$ cat config.mk
export PLATFORM = asap7
export DESIGN_NAME = axis_width_downsizer
export DESIGN_NICKNAME = d
export VERILOG_FILES = /design/src/rtl/axis_pkg.sv /design/src/rtl/axis_width_downsizer.sv
export SDC_FILE = /design/constraint.sdc
export NUM_CORES = 1
export LEC_CHECK = 0
export BUFFER_PORTS_ARGS = -buffer_cell BUFx2_ASAP7_75t_R
export CORE_MARGIN = 1
export CORE_UTILIZATION = 56
export CORNER = WC
export CTS_BUF_LIST = BUFx16f_ASAP7_75t_R
export DETAILED_ROUTE_END_ITERATION = 8
export PLACE_DENSITY_LB_ADDON = 0.25
export SYNTH_ARGS = -nofsm -noshare
export SYNTH_HDL_FRONTEND = slang
export SYNTH_SLANG_ARGS = --single-unit
$ cat constraint.sdc
# times in ps, capacitances in fF
create_clock -name aclk -period 553 [get_ports aclk]
set_input_delay 27.65 -clock aclk [delete_from_list [all_inputs] [get_ports aclk]]
set_output_delay 27.65 -clock aclk [all_outputs]
set_load 1 [all_outputs]
$ cat src/rtl/axis_pkg.sv
// Shared AXI4-Stream width-converter helpers: state encoding, index sizing and
// the input/output width legality rule.
package axis_pkg;

  localparam int BYTE_W = 8;

  typedef enum logic {
    ST_EMPTY = 1'b0,
    ST_SPLIT = 1'b1
  } dsz_state_e;

  function automatic int clog2(input int value);
    int r;
    r = 0;
    for (int i = 0; i < 31; i++) begin
      if ((1 << i) < value) r = i + 1;
    end
    return r;
  endfunction

  // Slice index must stay at least one bit wide even when RATIO==1.
  function automatic int idx_width(input int ratio);
    int w;
    w = clog2(ratio);
    return (w < 1) ? 1 : w;
  endfunction

  function automatic bit ratio_legal(input int s_bytes, input int m_bytes);
    if (m_bytes < 1 || m_bytes > 256) return 1'b0;
    if (s_bytes < 2 || s_bytes > 512) return 1'b0;
    if (s_bytes < m_bytes) return 1'b0;
    return (s_bytes % m_bytes) == 0;
  endfunction

endpackage

$ cat src/rtl/axis_width_downsizer.sv
// Wide-to-narrow AXI4-Stream converter: holds one wide beat and emits it as
// narrow slices, LSB slice first, dropping trailing null slices of tlast beats.
module axis_width_downsizer
  import axis_pkg::*;
#(
  parameter int S_TDATA_WIDTH        = 8,
  parameter int M_TDATA_WIDTH        = 2,
  parameter int TID_WIDTH            = 1,
  parameter int TDEST_WIDTH          = 1,
  parameter int TUSER_WIDTH_PER_BYTE = 1
) (
  input  logic                                          aclk,
  input  logic                                          aresetn,
  input  logic                                          s_axis_tvalid,
  output logic                                          s_axis_tready,
  input  logic [S_TDATA_WIDTH*8-1:0]                    s_axis_tdata,
  input  logic [S_TDATA_WIDTH-1:0]                      s_axis_tstrb,
  input  logic [S_TDATA_WIDTH-1:0]                      s_axis_tkeep,
  input  logic                                          s_axis_tlast,
  input  logic [TID_WIDTH-1:0]                          s_axis_tid,
  input  logic [TDEST_WIDTH-1:0]                        s_axis_tdest,
  input  logic [S_TDATA_WIDTH*TUSER_WIDTH_PER_BYTE-1:0] s_axis_tuser,
  output logic                                          m_axis_tvalid,
  input  logic                                          m_axis_tready,
  output logic [M_TDATA_WIDTH*8-1:0]                    m_axis_tdata,
  output logic [M_TDATA_WIDTH-1:0]                      m_axis_tstrb,
  output logic [M_TDATA_WIDTH-1:0]                      m_axis_tkeep,
  output logic [M_TDATA_WIDTH*TUSER_WIDTH_PER_BYTE-1:0] m_axis_tuser,
  output logic                                          m_axis_tlast,
  output logic [TID_WIDTH-1:0]                          m_axis_tid,
  output logic [TDEST_WIDTH-1:0]                        m_axis_tdest
);

  localparam int RATIO = S_TDATA_WIDTH / M_TDATA_WIDTH;
  localparam int IDX_W = idx_width(RATIO);
  localparam int SD_W  = S_TDATA_WIDTH * BYTE_W;
  localparam int MD_W  = M_TDATA_WIDTH * BYTE_W;
  localparam int SU_W  = S_TDATA_WIDTH * TUSER_WIDTH_PER_BYTE;
  localparam int MU_W  = M_TDATA_WIDTH * TUSER_WIDTH_PER_BYTE;
  localparam logic [IDX_W-1:0] LAST_IDX = IDX_W'(RATIO - 1);

  if (!ratio_legal(S_TDATA_WIDTH, M_TDATA_WIDTH)) begin : g_bad_ratio
    $error("axis_width_downsizer: S_TDATA_WIDTH must be a multiple of M_TDATA_WIDTH");
  end

  dsz_state_e             state_q, state_d;
  logic [IDX_W-1:0]       idx_q, idx_d;
  logic                   en_q, en_d;
  logic [SD_W-1:0]        data_q, data_d;
  logic [S_TDATA_WIDTH-1:0] strb_q, strb_d;
  logic [S_TDATA_WIDTH-1:0] keep_q, keep_d;
  logic [SU_W-1:0]        user_q, user_d;
  logic                   last_q, last_d;
  logic [TID_WIDTH-1:0]   tid_q, tid_d;
  logic [TDEST_WIDTH-1:0] tdest_q, tdest_d;

  logic                     final_slice;
  logic [S_TDATA_WIDTH-1:0] upper_keep;
  logic                     s_hs;
  logic                     m_hs;

  // A slice is the last one emitted when nothing kept lies above it in a tlast beat.
  always_comb begin
    upper_keep  = keep_q >> ((int'(idx_q) + 1) * M_TDATA_WIDTH);
    final_slice = (idx_q == LAST_IDX) || (last_q && (upper_keep == '0));
  end

  // en_q holds s_axis_tready low until the first edge after reset release.
  assign s_axis_tready = en_q && ((state_q == ST_EMPTY) || (m_axis_tready && final_slice));
  assign m_axis_tvalid = (state_q == ST_SPLIT);
  assign s_hs          = s_axis_tvalid && s_axis_tready;
  assign m_hs          = m_axis_tvalid && m_axis_tready;

  assign m_axis_tdata  = data_q[int'(idx_q) * MD_W +: MD_W];
  assign m_axis_tstrb  = strb_q[int'(idx_q) * M_TDATA_WIDTH +: M_TDATA_WIDTH];
  assign m_axis_tkeep  = keep_q[int'(idx_q) * M_TDATA_WIDTH +: M_TDATA_WIDTH];
  assign m_axis_tuser  = user_q[int'(idx_q) * MU_W +: MU_W];
  assign m_axis_tlast  = (state_q == ST_SPLIT) && last_q && final_slice;
  assign m_axis_tid    = tid_q;
  assign m_axis_tdest  = tdest_q;

  always_comb begin
    state_d = state_q;
    idx_d   = idx_q;
    en_d    = 1'b1;
    data_d  = data_q;
    strb_d  = strb_q;
    keep_d  = keep_q;
    user_d  = user_q;
    last_d  = last_q;
    tid_d   = tid_q;
    tdest_d = tdest_q;

    case (state_q)
      ST_EMPTY: begin
        if (s_hs) state_d = ST_SPLIT;
      end
      ST_SPLIT: begin
        if (m_hs) begin
          if (!final_slice) idx_d = idx_q + 1'b1;
          else if (!s_hs)   state_d = ST_EMPTY;
        end
      end
      default: state_d = ST_EMPTY;
    endcase

    // Loading only happens on an s handshake, which in SPLIT implies the final
    // slice is being consumed, so a stalled beat is never overwritten.
    if (s_hs) begin
      idx_d   = '0;
      data_d  = s_axis_tdata;
      strb_d  = s_axis_tstrb;
      keep_d  = s_axis_tkeep;
      user_d  = s_axis_tuser;
      last_d  = s_axis_tlast;
      tid_d   = s_axis_tid;
      tdest_d = s_axis_tdest;
    end
  end

  always_ff @(posedge aclk or negedge aresetn) begin
    if (!aresetn) begin
      state_q <= ST_EMPTY;
      idx_q   <= '0;
      en_q    <= 1'b0;
      data_q  <= '0;
      strb_q  <= '0;
      keep_q  <= '0;
      user_q  <= '0;
      last_q  <= 1'b0;
      tid_q   <= '0;
      tdest_q <= '0;
    end else begin
      state_q <= state_d;
      idx_q   <= idx_d;
      en_q    <= en_d;
      data_q  <= data_d;
      strb_q  <= strb_d;
      keep_q  <= keep_d;
      user_q  <= user_d;
      last_q  <= last_d;
      tid_q   <= tid_d;
      tdest_q <= tdest_d;
    end
  end

endmodule

$ cat asap7_excerpts/config.mk
# Excerpt of asap7/config.mk
# The design's config.mk overrides what is set with ?=.
export DONT_USE_CELLS          = *x1p*_ASAP7* *xp*_ASAP7*
export DONT_USE_CELLS          += SDF* ICG*
export MIN_ROUTING_LAYER       ?= M2
export MIN_CLK_ROUTING_LAYER   ?= M4
export MAX_ROUTING_LAYER       ?= M7
$ cat asap7_excerpts/tech.lef
# Excerpt of asap7/lef/asap7_tech_1x_201209.lef
LAYER M1
  TYPE ROUTING ;
  DIRECTION VERTICAL ;
  PITCH 0.036 ;
  WIDTH 0.018 ;
END M1
LAYER M2
  TYPE ROUTING ;
  DIRECTION HORIZONTAL ;
  WIDTH 0.018 ;
  PITCH 0.045 0.036 ;
END M2
LAYER M3
  TYPE ROUTING ;
  DIRECTION VERTICAL ;
  PITCH 0.036 ;
  WIDTH 0.018 ;
END M3
LAYER M4
  TYPE ROUTING ;
  DIRECTION HORIZONTAL ;
  PITCH 0.048 ;
  WIDTH 0.024 ;
END M4
LAYER M5
  TYPE ROUTING ;
  DIRECTION VERTICAL ;
  PITCH 0.048 ;
  WIDTH 0.024 ;
END M5
LAYER M6
  TYPE ROUTING ;
  DIRECTION HORIZONTAL ;
  PITCH 0.064 ;
  WIDTH 0.032 ;
END M6
LAYER M7
  TYPE ROUTING ;
  DIRECTION VERTICAL ;
  PITCH 0.064 ;
  WIDTH 0.032 ;
  TYPE ROUTING ;
  DIRECTION VERTICAL ;
END M7
# Excerpt of asap7/lef/asap7sc7p5t_28_R_1x_220121a.lef
SITE asap7sc7p5t
  CLASS CORE ;
  SIZE 0.054 BY 0.270 ;
END asap7sc7p5t
$ cat asap7_excerpts/setRC.tcl
# Excerpt of asap7/setRC.tcl
# kohm/um and fF/um, for estimates until the routed wires are extracted.
set_layer_rc -layer M2 -resistance 4.62311E-02 -capacitance 1.84542E-01
set_layer_rc -layer M3 -resistance 3.63251E-02 -capacitance 1.53955E-01
set_layer_rc -layer M4 -resistance 2.03083E-02 -capacitance 1.89434E-01
set_layer_rc -layer M5 -resistance 1.93005E-02 -capacitance 1.71593E-01
set_layer_rc -layer M6 -resistance 1.18619E-02 -capacitance 1.76146E-01
set_layer_rc -layer M7 -resistance 1.25311E-02 -capacitance 1.47030E-01
set_wire_rc -signal -resistance 3.23151E-02 -capacitance 1.73323E-01
set_wire_rc -clock -resistance 5.13971E-02 -capacitance 1.44549E-01
$ cat asap7_excerpts/cells.lib
/* An excerpt, not the whole library; the values are those that the flow read. It holds, for a
   selection of cell families, the type with the most total area after synthesis (run 1). It also
   covers part of the worst setup path after layout (run 1). Some of that path's arcs have their
   delay table, with only the index points near the path's slews and loads. Where several tables fit
   an arc's edges, the slowest sets its delay; tables that set no delay on this path are left out.
   The other tables are samples, cut to their first index points. Units and nominal conditions, the
   same in each file, are given once. Other cells, attributes and tables are omitted. */
/* asap7/lib/NLDM/asap7sc7p5t_AO_RVT_SS_nldm_211120.lib.gz */
library (asap7sc7p5t_AO_RVT_SS_nldm_211120) {
  delay_model : table_lookup;
  capacitive_load_unit (1,ff);
  leakage_power_unit : "1pW";
  time_unit : "1ps";
  voltage_unit : "1V";
  nom_temperature : 100;
  nom_voltage : 0.63;
  operating_conditions (PVT_0P63V_100C) {
    process : 1;
    temperature : 100;
    voltage : 0.63;
  }
  lu_table_template (delay_template_7x7_x1) {
    variable_1 : input_net_transition;
    variable_2 : total_output_net_capacitance;
  }
  cell (AO22x2_ASAP7_75t_R) {
    area : 0.1458;
    leakage_power () {
      value : 2634.74;
    }
    pin (Y) {
      direction : output;
      function : "(A1 * A2) + (B1 * B2)";
      timing () {
        related_pin : "A2";
        timing_sense : positive_unate;
        timing_type : combinational;
        when : "(A1 * !B1 * !B2)";
        cell_rise (delay_template_7x7_x1) {
          index_1 ("80, 160");
          index_2 ("1.44, 2.88, 5.76");
          values ( \
            "54.3853, 60.2952, 70.5417", \
            "69.4921, 75.6177, 86.0216" \
          );
        }
      }
    }
    pin (A1) {
      direction : input;
      capacitance : 0.470834;
    }
    pin (A2) {
      direction : input;
      capacitance : 0.516788;
    }
    pin (B1) {
      direction : input;
      capacitance : 0.504317;
    }
    pin (B2) {
      direction : input;
      capacitance : 0.543511;
    }
  }
}
/* asap7/lib/NLDM/asap7sc7p5t_INVBUF_RVT_SS_nldm_220122.lib.gz */
library (asap7sc7p5t_INVBUF_RVT_SS_nldm_211120) {
  lu_table_template (delay_template_7x7_x1) {
    variable_1 : input_net_transition;
    variable_2 : total_output_net_capacitance;
  }
  cell (BUFx6f_ASAP7_75t_R) {
    area : 0.1458;
    pin (Y) {
      direction : output;
      function : "A";
      timing () {
        related_pin : "A";
        timing_sense : positive_unate;
        timing_type : combinational;
        cell_rise (delay_template_7x7_x1) {
          index_1 ("80, 160, 320");
          index_2 ("23.04, 46.08, 92.16");
          values ( \
            "65.4894, 90.5078, 140.126", \
            "79.146, 104.113, 153.693", \
            "97.9026, 122.668, 172.183" \
          );
        }
      }
    }
    pin (A) {
      direction : input;
      capacitance : 1.11924;
    }
  }
  cell (INVx1_ASAP7_75t_R) {
    area : 0.04374;
    pin (Y) {
      direction : output;
      function : "!A";
      timing () {
        related_pin : "A";
        timing_sense : negative_unate;
        timing_type : combinational;
        cell_fall (delay_template_7x7_x1) {
          index_1 ("20, 40, 80, 160");
          index_2 ("0.72, 1.44, 2.88");
          values ( \
            "13.3213, 17.2632, 24.2587", \
            "17.9629, 23.5335, 31.9242", \
            "24.2246, 32.2549, 44.0278", \
            "32.7812, 43.8698, 60.0924" \
          );
        }
      }
    }
    pin (A) {
      direction : input;
      capacitance : 0.578766;
    }
  }
}
/* asap7/lib/NLDM/asap7sc7p5t_OA_RVT_SS_nldm_211120.lib.gz */
library (asap7sc7p5t_OA_RVT_SS_nldm_211120) {
  cell (OA211x2_ASAP7_75t_R) {
    area : 0.11664;
    leakage_power () {
      value : 2244.72;
    }
    pin (Y) {
      direction : output;
      function : "(A1 * B * C) + (A2 * B * C)";
    }
    pin (A1) {
      direction : input;
      capacitance : 0.452518;
    }
    pin (A2) {
      direction : input;
      capacitance : 0.481403;
    }
    pin (B) {
      direction : input;
      capacitance : 0.364942;
    }
    pin (C) {
      direction : input;
      capacitance : 0.375156;
    }
  }
}
/* asap7/lib/NLDM/asap7sc7p5t_SEQ_RVT_SS_nldm_220123.lib */
library (asap7sc7p5t_SEQ_RVT_SS_nldm_220123) {
  lu_table_template (delay_template_7x7) {
    variable_1 : input_net_transition;
    variable_2 : total_output_net_capacitance;
  }
  power_lut_template (passive_power_template_7x1) {
    variable_1 : input_transition_time;
  }
  cell (DFFASRHQNx1_ASAP7_75t_R) {
    area : 0.37908;
    leakage_power () {
      value : 4004.39;
    }
    pin (QN) {
      direction : output;
      function : "IQN";
      timing () {
        related_pin : "CLK";
        timing_sense : non_unate;
        timing_type : rising_edge;
        cell_rise (delay_template_7x7) {
          index_1 ("10, 20");
          index_2 ("0.72, 1.44, 2.88");
          values ( \
            "77.2531, 85.3986, 98.8772", \
            "80.9714, 89.1247, 102.605" \
          );
        }
      }
    }
    pin (CLK) {
      direction : input;
      capacitance : 0.433982;
      internal_power () {
        when : "(!D * !RESETN * !SETN * !QN)";
        rise_power (passive_power_template_7x1) {
          index_1 ("5, 10");
          values ( \
            "0.212268, 0.210696" \
          );
        }
      }
    }
    pin (D) {
      direction : input;
      capacitance : 0.527811;
    }
    pin (RESETN) {
      direction : input;
      capacitance : 0.704025;
    }
    pin (SETN) {
      direction : input;
      capacitance : 1.02641;
    }
    ff (IQN,IQNN) {
      clear : "!SETN";
      clocked_on : "CLK";
      next_state : "!D";
      preset : "!RESETN";
    }
  }
}
/* asap7/lib/NLDM/asap7sc7p5t_SIMPLE_RVT_SS_nldm_211120.lib.gz */
library (asap7sc7p5t_SIMPLE_RVT_SS_nldm_211120) {
  lu_table_template (delay_template_7x7_x1) {
    variable_1 : input_net_transition;
    variable_2 : total_output_net_capacitance;
  }
  cell (AND2x2_ASAP7_75t_R) {
    area : 0.08748;
    leakage_power () {
      value : 2258.46;
    }
    pin (Y) {
      direction : output;
      function : "(A * B)";
    }
    pin (A) {
      direction : input;
      capacitance : 0.447496;
    }
    pin (B) {
      direction : input;
      capacitance : 0.490388;
    }
  }
  cell (NAND2x2_ASAP7_75t_R) {
    area : 0.1458;
    pin (Y) {
      direction : output;
      function : "(!A) + (!B)";
      timing () {
        related_pin : "A";
        timing_sense : negative_unate;
        timing_type : combinational;
        cell_rise (delay_template_7x7_x1) {
          index_1 ("40, 80");
          index_2 ("5.76, 11.52");
          values ( \
            "42.0363, 60.6491", \
            "56.1302, 75.4847" \
          );
        }
      }
    }
    pin (A) {
      direction : input;
      capacitance : 1.79122;
    }
    pin (B) {
      direction : input;
      capacitance : 1.91095;
    }
  }
  cell (NOR2x1_ASAP7_75t_R) {
    area : 0.08748;
    leakage_power () {
      value : 1352.53;
    }
    pin (Y) {
      direction : output;
      function : "(!A * !B)";
    }
    pin (A) {
      direction : input;
      capacitance : 0.940205;
    }
    pin (B) {
      direction : input;
      capacitance : 0.955654;
    }
  }
  cell (OR5x1_ASAP7_75t_R) {
    area : 0.11664;
    pin (Y) {
      direction : output;
      function : "(A) + (B) + (C) + (D) + (E)";
      timing () {
        related_pin : "D";
        timing_sense : positive_unate;
        timing_type : combinational;
        cell_fall (delay_template_7x7_x1) {
          index_1 ("10, 20, 40");
          index_2 ("1.44, 2.88");
          values ( \
            "77.7571, 88.9359", \
            "79.7066, 90.896", \
            "82.9926, 94.1743" \
          );
        }
      }
    }
    pin (A) {
      direction : input;
      capacitance : 0.483058;
    }
    pin (B) {
      direction : input;
      capacitance : 0.434739;
    }
    pin (C) {
      direction : input;
      capacitance : 0.433194;
    }
    pin (D) {
      direction : input;
      capacitance : 0.434474;
    }
    pin (E) {
      direction : input;
      capacitance : 0.47167;
    }
  }
}
Yosys cells after proc, flatten, opt, wreduce, memory -nomap -nowiden
Index checks and enable logic that the tools add are counted.
{"block": "totals", "memories": 0, "regBits": 95, "latch_bits": 0, "mem_bits_rw": 0, "output_inout_bits": 27, "romBits": 0, "word_cells": 41}
{"block": "op_classes", "eq_ne": 2, "bitwise_logic": 1, "n_addsub": 2, "n_lt_le_gt_ge": 0, "shift": 5, "reduce_logical": 13, "n_mux": 8, "div_mod_pow": 0, "multipliers": 0}
{"operator": "$shiftx 64x7->16", "count": 1}
{"operator": "$shiftx 8x4->2", "count": 3}
{"operator": "$logic_not 8->1", "count": 1}
{"operator": "$mux 2", "count": 4}
{"operator": "$shr 8x4->8", "count": 1}
{"operator": "$logic_and 1x1->1", "count": 7}
{"operator": "$reduce_bool 2->1", "count": 2}
{"operator": "$add 2x1->3 const B", "count": 1}
{"operator": "$mux 1", "count": 3}
{"operator": "$reduce_and 3->1", "count": 1}
{"operator": "$add 2x1->2 const B", "count": 1}
{"operator": "$eq 2x2->1 const B", "count": 1}
{"operator": "$logic_or 1x1->1", "count": 2}
{"operator": "$ne 2x1->1 const B", "count": 1}
{"operator": "$pmux 1 s2", "count": 1}
{"operator": "$not 1->1", "count": 1}

Logic depth before layout (Yosys ltp)
Gate-level depths: netlist (run 1).
{"block": "depth", "word_depth": 13, "ltp_mapped": 8, "mapped_depth_nobuf": 5}

Worst setup path before layout (run 1)
Ideal clock, no wire load.
{"block": "synth_path", "kind": "register to register", "start": "register idx_q[0]", "end": "register data_q[46]", "n_path_buf": 2, "path_stages_with_launch": 7, "period_less_slack_ps": 439.4, "arrival_time_ps": 405.2, "setup_slack_ps": 113.6, "cell_sequence": "DFFASRHQNx1 > BUFx3 > OA211x2 > OR5x1 > NAND2x2 > BUFx3 > AO22x2"}
{"block": "synth_between", "elab_chain_len": 9, "word_cells_on_any_way": 10}
{"element": "start: declaration", "line_no": "axis_width_downsizer.sv:47", "rtl": "logic [IDX_W-1:0] idx_q, idx_d;"}
{"element": "start signal: assignment", "line_no": "axis_width_downsizer.sv:135", "rtl": "idx_q <= idx_d;"}
{"element": "$add 2x1->3", "line_no": "axis_width_downsizer.sv:64", "rtl": "upper_keep = keep_q >> ((int'(idx_q) + 1) * M_TDATA_WIDTH);"}
{"element": "$shr 8x4->8", "line_no": "axis_width_downsizer.sv:64"}
{"element": "$logic_not 8->1", "line_no": "axis_width_downsizer.sv:65", "rtl": "final_slice = (idx_q == LAST_IDX) || (last_q && (upper_keep == '0));"}
{"element": "$logic_and 1x1->1", "line_no": "axis_width_downsizer.sv:65"}
{"element": "$logic_or 1x1->1 (*)", "line_no": "axis_width_downsizer.sv:65"}
{"element": "$logic_and 1x1->1 (*)", "line_no": "axis_width_downsizer.sv:69", "rtl": "assign s_axis_tready = en_q && ((state_q == ST_EMPTY) || (m_axis_tready && final_slice));"}
{"element": "$logic_or 1x1->1 (*)", "line_no": "axis_width_downsizer.sv:69"}
{"element": "$logic_and 1x1->1 (*)", "line_no": "axis_width_downsizer.sv:69"}
{"element": "$logic_and 1x1->1 (*)", "line_no": "axis_width_downsizer.sv:71", "rtl": "assign s_hs = s_axis_tvalid && s_axis_tready;"}
{"element": "end signal: assignment", "line_no": "axis_width_downsizer.sv:137", "rtl": "data_q <= data_d;"}
{"element": "end: declaration", "line_no": "axis_width_downsizer.sv:49", "rtl": "logic [SD_W-1:0] data_q, data_d;"}
Every way passes the cells marked *; elsewhere a longest branch is shown, timed or not.
A chain may end at the register's enable or synchronous reset.

Worst setup path in the final report (run 1)
{"block": "layout_path", "start": "register keep_q[7]", "end": "register keep_q[1]"}
{"block": "layout_between", "elab_chain_len": 8}
{"element": "start: declaration", "line_no": "axis_width_downsizer.sv:51", "rtl": "logic [S_TDATA_WIDTH-1:0] keep_q, keep_d;"}
{"element": "start signal: assignment", "line_no": "axis_width_downsizer.sv:139", "rtl": "keep_q <= keep_d;"}
{"element": "$shr 8x4->8", "line_no": "axis_width_downsizer.sv:64"}
{"element": "$logic_not 8->1", "line_no": "axis_width_downsizer.sv:65"}
{"element": "$logic_and 1x1->1", "line_no": "axis_width_downsizer.sv:65"}
{"element": "$logic_or 1x1->1", "line_no": "axis_width_downsizer.sv:65"}
{"element": "$logic_and 1x1->1", "line_no": "axis_width_downsizer.sv:69"}
{"element": "$logic_or 1x1->1", "line_no": "axis_width_downsizer.sv:69"}
{"element": "$logic_and 1x1->1", "line_no": "axis_width_downsizer.sv:69"}
{"element": "$logic_and 1x1->1", "line_no": "axis_width_downsizer.sv:71"}
No other way between the ends.

Cells and area after synthesis (run 1), for the excerpt's cell types
{"lib_cell": "DFFASRHQNx1", "count": 95, "total_area_um2": 36.013}
{"lib_cell": "AO22x2", "count": 88, "total_area_um2": 12.830}
{"lib_cell": "NOR2x1", "count": 67, "total_area_um2": 5.861}
{"lib_cell": "AND2x2", "count": 46, "total_area_um2": 4.024}
{"lib_cell": "OA211x2", "count": 24, "total_area_um2": 2.799}
{"lib_cell": "INVx1", "count": 51, "total_area_um2": 2.231}
{"lib_cell": "BUFx6f", "count": 1, "total_area_um2": 0.146}
{"lib_cell": "NAND2x2", "count": 1, "total_area_um2": 0.146}
{"lib_cell": "OR5x1", "count": 1, "total_area_um2": 0.117}
{"lib_cell": "types not in the excerpt (14)", "count": 136, "total_area_um2": 11.854}
{"lib_cell": "total", "count": 510, "total_area_um2": 76.020}

Worst setup path after layout (run 1), arc by arc
With extracted wires. A load is pins plus wire; the timer also models wire resistance, so a delay can differ from the table's value at that load.
{"block": "layout_path_start", "kind": "register to register", "launch_clock_arrival_ps": 66.0}
{"lib_cell": "DFFASRHQNx1", "arc": "CLK->QN", "edges": "rise->rise", "input_wire_delay_ps": 0.0, "input_slew_ps": 16.6, "load_cap_fF": 2.81, "arc_delay_ps": 100.7}
{"lib_cell": "INVx1", "arc": "A->Y", "edges": "rise->fall", "input_wire_delay_ps": 0.1, "input_slew_ps": 61.6, "load_cap_fF": 2.05, "arc_delay_ps": 32.5}
{"lib_cell": "OA211x2", "arc": "A2->Y", "edges": "fall->fall", "input_wire_delay_ps": 0.1, "input_slew_ps": 35.8, "load_cap_fF": 1.95, "arc_delay_ps": 59.2}
{"lib_cell": "OR5x1", "arc": "D->Y", "edges": "fall->fall", "input_wire_delay_ps": 0.1, "input_slew_ps": 27.0, "load_cap_fF": 2.45, "arc_delay_ps": 88.6}
{"lib_cell": "NAND2x2", "arc": "A->Y", "edges": "fall->rise", "input_wire_delay_ps": 0.2, "input_slew_ps": 45.3, "load_cap_fF": 10.90, "arc_delay_ps": 60.1}
{"lib_cell": "BUFx6f", "arc": "A->Y", "edges": "rise->rise", "input_wire_delay_ps": 0.9, "input_slew_ps": 93.3, "load_cap_fF": 28.38, "arc_delay_ps": 70.5}
{"lib_cell": "AO22x2", "arc": "A2->Y", "edges": "rise->rise", "input_wire_delay_ps": 7.9, "input_slew_ps": 83.3, "load_cap_fF": 0.72, "arc_delay_ps": 52.0}
{"block": "layout_capture", "arrival_time_ps": 538.9, "required_ps": 585.5, "setup_slack_ps": 46.7}

==> results of run 1 <==
==> path summary, 6_finish.rpt <==
path	startpoint	endpoint	slack, ps	cells past startpoint
setup / recovery	keep_q[7]$_DFFE_PN0P_	keep_q[1]$_DFFE_PN0P_	47	6
hold / removal	aresetn	data_q[9]$_DFFE_PN0P_	11	2
setup reg to reg	keep_q[7]$_DFFE_PN0P_	keep_q[1]$_DFFE_PN0P_	47	6
hold reg to reg	data_q[54]$_DFFE_PN0P_	data_q[54]$_DFFE_PN0P_	107	2
max in group asynchronous	aresetn	data_q[26]$_DFFE_PN0P_	367	3
min in group aclk	s_axis_tuser[0]	user_q[0]$_DFFE_PN0P_	12	3
==> routing by layer <==
metal,up-vias,part of all wire (%),track usage [%]
M2,3115,32,25.6
M7,-,0,0
M5,0,5.0,4.48
M4,73,14,3.26
M6,0,0,0
M3,453,50,24.2
M1,2204,-,-
==> power by group <==
part	switching, mW	leakage [nW]	total (mW)	internal [mW]
clock network	0.0606	68.2	0.150	0.0896
registers	0.0500	220	0.317	0.267
logic	0.199	645	0.460	0.261
total	0.310	933	0.928	0.617
==> logic make-up (layout without fill, tap and decap cells) <==
logic type             after synthesis  after routing  share of synthesized area [%]
and+or+nand+nor                    148            148                           17.2
buffers and inverters               95            291                           7.63
AOI/OAI and AO/OA                  171            171                           27.7
other                                1             96                         0.0575
DFF                                 95             95                           47.4
==> area by class of cell <==
class | count | area [µm²] | share of cell area (%)
clock buffer | 9 | 2.89 | 2.92
clock inverter | 7 | 0.394 | 0.398
inverter | 51 | 2.25 | 2.27
multi-input combinational | 319 | 34.2 | 34.5
sequential | 95 | 36.0 | 36.4
tap | 84 | 2.45 | 2.47
tie | 96 | 4.20 | 4.24
timing repair buffer | 224 | 16.7 | 16.8
==> cell usage after synthesis <==
cell	number	area share, %
BUFx2	25	2.4
BUFx6f	1	0.19
OA21x2	5	0.67
AND2x2	46	5.3
DFFASRHQNx1	95	47
NAND2x1	28	3.2
AO21x1	49	5.6
TIEHIx1	1	0.058
AND3x1	2	0.23
OR2x2	2	0.23
AOI21x1	2	0.31
NOR2x1	67	7.7
OAI21x1	1	0.15
OR5x1	1	0.15
INVx1	51	2.9
BUFx3	17	2.0
BUFx4f	1	0.15
NOR3x1	1	0.21
AO22x2	88	17
AO22x1	1	0.17
OA211x2	24	3.7
OAI22x1	1	0.19
NAND2x2	1	0.19
==> layout by cell type, fill, tap and decap left out <==
master and instances:
AND3x1 2, NAND2x1 28, DFFASRHQNx1 95, BUFx3 2, TIEHIx1 96, BUFx2 216, AO22x1 1, BUFx4 1
OA211x2 24, NAND2x2 1, BUFx6f 2, NOR2x1 67, OR5x1 1, OA21x2 5, OAI21x1 1, BUFx16f 9
INVx2 7, AO22x2 88, INVx1 51, AND2x2 46, OR2x2 2, AOI21x1 2, NOR3x1 1, AO21x1 49
OAI22x1 1, BUFx5 3
==> per-stage QoR <==
stage                     worst slack, ps  instances  utilization, %  instance area [µm²]
after global routing                 35.5        885            75.2                 99.0
after floorplan                       114        605               -                 80.2
after global placement               67.8        779            67.7                 89.2
after detailed placement             54.9        779            67.7                 89.2
after CTS                           0.489        885            75.2                 99.0
final                                46.7        885            75.2                 99.0
==> what timing repair did <==
item,4_1_cts,5_1_grt
hold endpoints to repair,129,0
setup endpoints to repair,0,22
hold buffers,90,0
resized for setup,0,1
==> flip-flops by register name, summed over array words and instances (netlist names), 2 cells and up <==
register / count
strb_q: 8
keep_q: 8
idx_q: 2
data_q: 64
user_q: 8
==> out/results.tsv, run 1 <==
stage	metric	value	unit
critical_path	CP Launch Type	flop	
sta	Slew @ Worst Pin	221	ps
finish	Ant. Diodes	0	
floorplanning	Top Ports	122	
floorplanning	Die Footprint	186	µm²
critical_path	Worst setup EP type	flop	
sta	Slew HR	30.9	%
floorplanning	DIE WIDTH	13.7	µm
detailed_routing	ANT nets after route	0	
placed_design	DP HPWL	1180	µm
finish	fraction of layout cells with a size suffix above 1	50.7	%
clock_network	clock sink total	95	
power_and_ir_drop	power per cell area	9370	nW/µm²
floorplanning	initial core utilization	57.7	%
critical_path	crit path DAT	539	ps
critical_path	crit-path max cell delay	101	ps
sta	min Tclk post-route	506	ps
grt	pin count of the biggest net entering global routing	92	
floorplanning	Placement Rows	42	
synthesis	Unique masters post-synth	23	
placed_design	Buffers on Ports	121	
synthesis	FF+latch count, synth	95	
job	max cap viols	0	
synthesis	cells after synthesis	510	
clock_network	Clock transition at path regs	17	ps
detailed_routing	DRC	0	
critical_path	worst path cell trace	INVx1 -> OA211x2 -> OR5x1 -> NAND2x2 -> BUFx6f -> AO22x2	
sta	Final period util	91.6	%
sta	Clock Skews	5.13	ps
sta	final hold slack	11.2	ps
floorplanning	Die H	13.7	µm
clock_network	clk root buf	BUFx16f	
critical_path	Crit Path Max Fanout	42	
detailed_routing	via/cell ratio	6.60	
clock_network	CTS Buf Count	9	
placed_design	Placer Congestion	0.553	
finish	P&R area growth vs syn	30.2	%
critical_path	Critical-path top delay cell	DFFASRHQNx1	
sta	final hold violation count	0	
synthesis	Netlist Area Pre-Place	76.0	µm²
sta	Final Max Slew Viols	0	
grt	first-pass GRT wire length	2730	µm
grt	vias in the first global route	5750	
critical_path	CP required	586	ps
detailed_routing	WL final	1730	µm
min_path	hold crit path type	input port to asynchronous set/reset pin	
clock_network	Max clock buf depth	2	
power_and_ir_drop	Overall Power	0.928	mW
finish	fill count	642	
critical_path	Critical path buffers and inverters	2	
detailed_routing	drt pass-1 iters	4	
floorplanning	core outline area	132	µm²
sta	RSZ-0062 raised after global routing	no	
power_and_ir_drop	leak pwr	933	nW
synthesis	Mean Syn Cell Area	0.149	µm²
grt	total grt overflow	0	
detailed_routing	DR vias	5845	
detailed_routing	M4 WL	240	µm
clock_network	CTS tree	built	
clock_network	postcts setup bufs	0	
detailed_routing	WL/cell	1.96	µm
critical_path	CP delay by family, top	simple AND/OR/NAND/NOR gates	
detailed_routing	M3 WL post-DR	860	µm
grt	gr usage total	11.7	%
sta	Achievable Freq	1980	MHz
synthesis	Seq/Total Area, Yosys	47.4	%
power_and_ir_drop	Peak VDD IR	0.00384	V
detailed_routing	M2 wire length	546	µm
clock_network	Skew-Pair Late Insertion Delay	66	ps
critical_path	kind of critical path	flop to flop	
outcome	status	complete, no violations	
sta	Final setup viols	0	
finish	# nets final	891	
synthesis	Synthesis Warnings	1	
sta	setup TNS	0	ps
clock_network	H-Tree Depth	3	
detailed_routing	Iter 0 DRT Violations	132	
No activity file was read; power rests on OpenSTA's default activity.
==> run 2, diff against run 1 <==
--- a/config.mk
+++ b/config.mk
@@ -6,8 +6,9 @@
 export NUM_CORES = 1
 export LEC_CHECK = 0
 export BUFFER_PORTS_ARGS = -buffer_cell BUFx2_ASAP7_75t_R
+export CAP_MARGIN = 20
 export CORE_MARGIN = 1
-export CORE_UTILIZATION = 56
+export CORE_UTILIZATION = 38
 export CORNER = WC
 export CTS_BUF_LIST = BUFx16f_ASAP7_75t_R
 export DETAILED_ROUTE_END_ITERATION = 8
==> constraint.sdc (replaced) <==
# times in ps, capacitances in fF
create_clock -name aclk -period 460 [get_ports aclk]
set_input_delay 23 -clock aclk [delete_from_list [all_inputs] [get_ports aclk]]
set_output_delay 23 -clock aclk [all_outputs]
set_load 1 [all_outputs]
==> out/results.tsv, run 2 (synthesis results as in run 1) <==
stage	metric	value	unit
sta	Final Worst Setup Slack	-3.53	ps
finish	Ant. Diodes	0	
floorplanning	core outline area	198	µm²
sta	Final setup viols	45	
grt	pin count of the biggest net entering global routing	92	
critical_path	r2r endpoint	data_q[46]$_DFFE_PN0P_	
power_and_ir_drop	power per cell area	11200	nW/µm²
sta	Final period util	101	%
sta	Clock Skews	5.20	ps
floorplanning	Placement Rows	52	
detailed_routing	DR vias	5980	
critical_path	crit path DAT	496	ps
power_and_ir_drop	leak pwr	1040	nW
power_and_ir_drop	Peak VDD IR	0.00334	V
critical_path	Crit Path Max Fanout	9	
finish	commonest cells after routing, fill and taps aside	BUFx2, TIEHIx1, DFFASRHQNx1	
critical_path	internal reg-to-reg setup slack	-4	ps
sta	final hold violation count	1	
finish	register name with the most flops	data_q	
clock_network	H-Tree Depth	3	
outcome	failing checks	hold timing, setup timing	
detailed_routing	Iter 0 DRT Violations	123	
clock_network	clock sink total	95	
finish	fill count	998	
detailed_routing	via/cell ratio	6.44	
placed_design	DP HPWL	1220	µm
clock_network	Max clock buf depth	2	
clock_network	CTS tree	built	
detailed_routing	DRC	0	
floorplanning	Top Ports	122	
min_path	hold crit path type	input port to asynchronous set/reset pin	
critical_path	crit-path max cell delay	112	ps
detailed_routing	ANT nets after route	0	
finish	design area	103	µm²
clock_network	clk root buf	BUFx16f	
floorplanning	Die H	16.1	µm
finish	fraction of layout cells with a size suffix above 1	51.8	%
clock_network	Clock transition at path regs	17	ps
placed_design	dpl cell area	90.9	µm²
job	max cap viols	0	
finish	most common cell after layout, fill and taps aside	BUFx2	
finish	# nets final	914	
critical_path	Worst setup EP type	flop	
clock_network	Skew-Pair Late Insertion Delay	67	ps
detailed_routing	WL final	1840	µm
sta	Slew HR	23.1	%
outcome	status	finished, violations left	
grt	first-pass GRT wire length	2920	µm
critical_path	Critical-path top delay cell	DFFASRHQNx1	
critical_path	CP Launch Type	flop	
floorplanning	initial core utilization	38.4	%
sta	setup TNS	-75.1	ps
critical_path	CP required	492	ps
grt	gr usage total	8.74	%
sta	final hold slack	-1.78	ps
sta	RSZ-0062 raised after global routing	yes	
critical_path	worst path cell trace	OA211x2 -> OR5x1 -> NAND2x2 -> BUFx6f -> BUFx12f -> AO22x2	
placed_design	Buffers on Ports	121	
floorplanning	DIE WIDTH	16.1	µm
grt	total grt overflow	0	
power_and_ir_drop	Overall Power	1.15	mW
critical_path	kind of critical path	flop to flop	
sta	Achievable Freq	2160	MHz
detailed_routing	drt pass-1 iters	4	
placed_design	Placer Congestion	0.556	
sta	Slew @ Worst Pin	246	ps
finish	number of flip-flops in the largest register	64	
floorplanning	Die Footprint	261	µm²
clock_network	CTS Buf Count	9	
critical_path	reg2reg path depth	6	
detailed_routing	WL/cell	1.98	µm
sta	min Tclk post-route	464	ps
finish	P&R area growth vs syn	35.5	%
grt	vias in the first global route	5801	
sta	Final Max Slew Viols	0	
critical_path	Critical R2R Launch	idx_q[1]$_DFFE_PN0P_	
-- run 2: cell types whose count changed in the layout (fill, tap and decap cells not counted), moves of 5 or more --
cell     before  now
INVx2         7    2
BUFx12f       0    6
BUFx3         2    7
BUFx2       216  223
BUFx6f        2    8
-- run 2: timing repair --
action / 4_1_cts / 5_1_grt
hold buffers: 89 / 0
gates resized for setup: 15 / 29
hold endpoints to repair: 89 / 0
setup buffers: 1 / 5
cloned: 0 / 2
setup endpoints to repair: 113 / 109
pin swaps: 1 / 12
-- run 2: worst max-delay path by stage --
| stage | end | startpoint | cells after the start |
|---|---|---|---|
| floorplan | data_q[46]$_DFFE_PN0P_ | idx_q[0]$_DFFE_PN0P_ | 6 |
| global placement | data_q[54]$_DFFE_PN0P_ | keep_q[7]$_DFFE_PN0P_ | 6 |
| detailed placement | data_q[54]$_DFFE_PN0P_ | keep_q[7]$_DFFE_PN0P_ | 6 |
| CTS | data_q[54]$_DFFE_PN0P_ | idx_q[0]$_DFFE_PN0P_ | 6 |
| global route | data_q[5]$_DFFE_PN0P_ | idx_q[1]$_DFFE_PN0P_ | 6 |
| finish | data_q[46]$_DFFE_PN0P_ | idx_q[1]$_DFFE_PN0P_ | 6 |
-- run 2: cell type report --
class | count | area (µm²) | area share, %
Inverter | 51 | 2.23 | 2.16
Clock inverter | 7 | 0.408 | 0.396
Timing Repair Buffer | 247 | 20.1 | 19.5
Multi-Input combinational cell | 319 | 34.2 | 33.2
Tap cell | 104 | 3.03 | 2.94
Clock buffer | 9 | 2.89 | 2.80
Sequential cell | 95 | 36.0 | 35.0
Tie cell | 96 | 4.20 | 4.08
-- run 2: layer usage --
| layer | up-vias | routed length, µm | track usage, % | share of wire (%) |
|---|---|---|---|---|
| M3 | 353 | 906 | 17.3 | 49 |
| M7 | - | 0 | 0 | 0 |
| M4 | 83 | 143 | 2.00 | 7.8 |
| M6 | 0 | 0 | 0 | 0 |
| M5 | 0 | 73 | 2.91 | 4.0 |
| M1 | 2250 | - | - | - |
| M2 | 3294 | 717 | 20.5 | 39 |
-- run 2: stage by stage --
stage	util (%)	std cells	setup slack (ps)	hold slack (ps)
after floorplan	-	605	20.6	-5.25
after global placement	46.0	815	-16.5	60.3
after detailed placement	46.0	815	-21.4	60.6
after CTS	51.1	921	-5.97	4.13
after global routing	52.1	928	-14.4	4.95
final	52.1	928	-3.53	-1.78
-- run 2: report_power, final --
part           switching (mW)  total, mW  leakage, nW  internal (mW)
Sequential             0.0574      0.379          220          0.321
Combinational           0.245      0.588          755          0.342
Clock                  0.0746      0.183         68.6          0.108
Total                   0.377       1.15         1040          0.772
-- run 2: critical path, delay by kind of cell, from the launching register on --
family / cells / cell delay (ps)
flip-flops: 1 / 112
AO/OA/AOI/OAI: 2 / 108
buffers and inverters: 2 / 70
AND/OR/NAND/NOR: 2 / 136
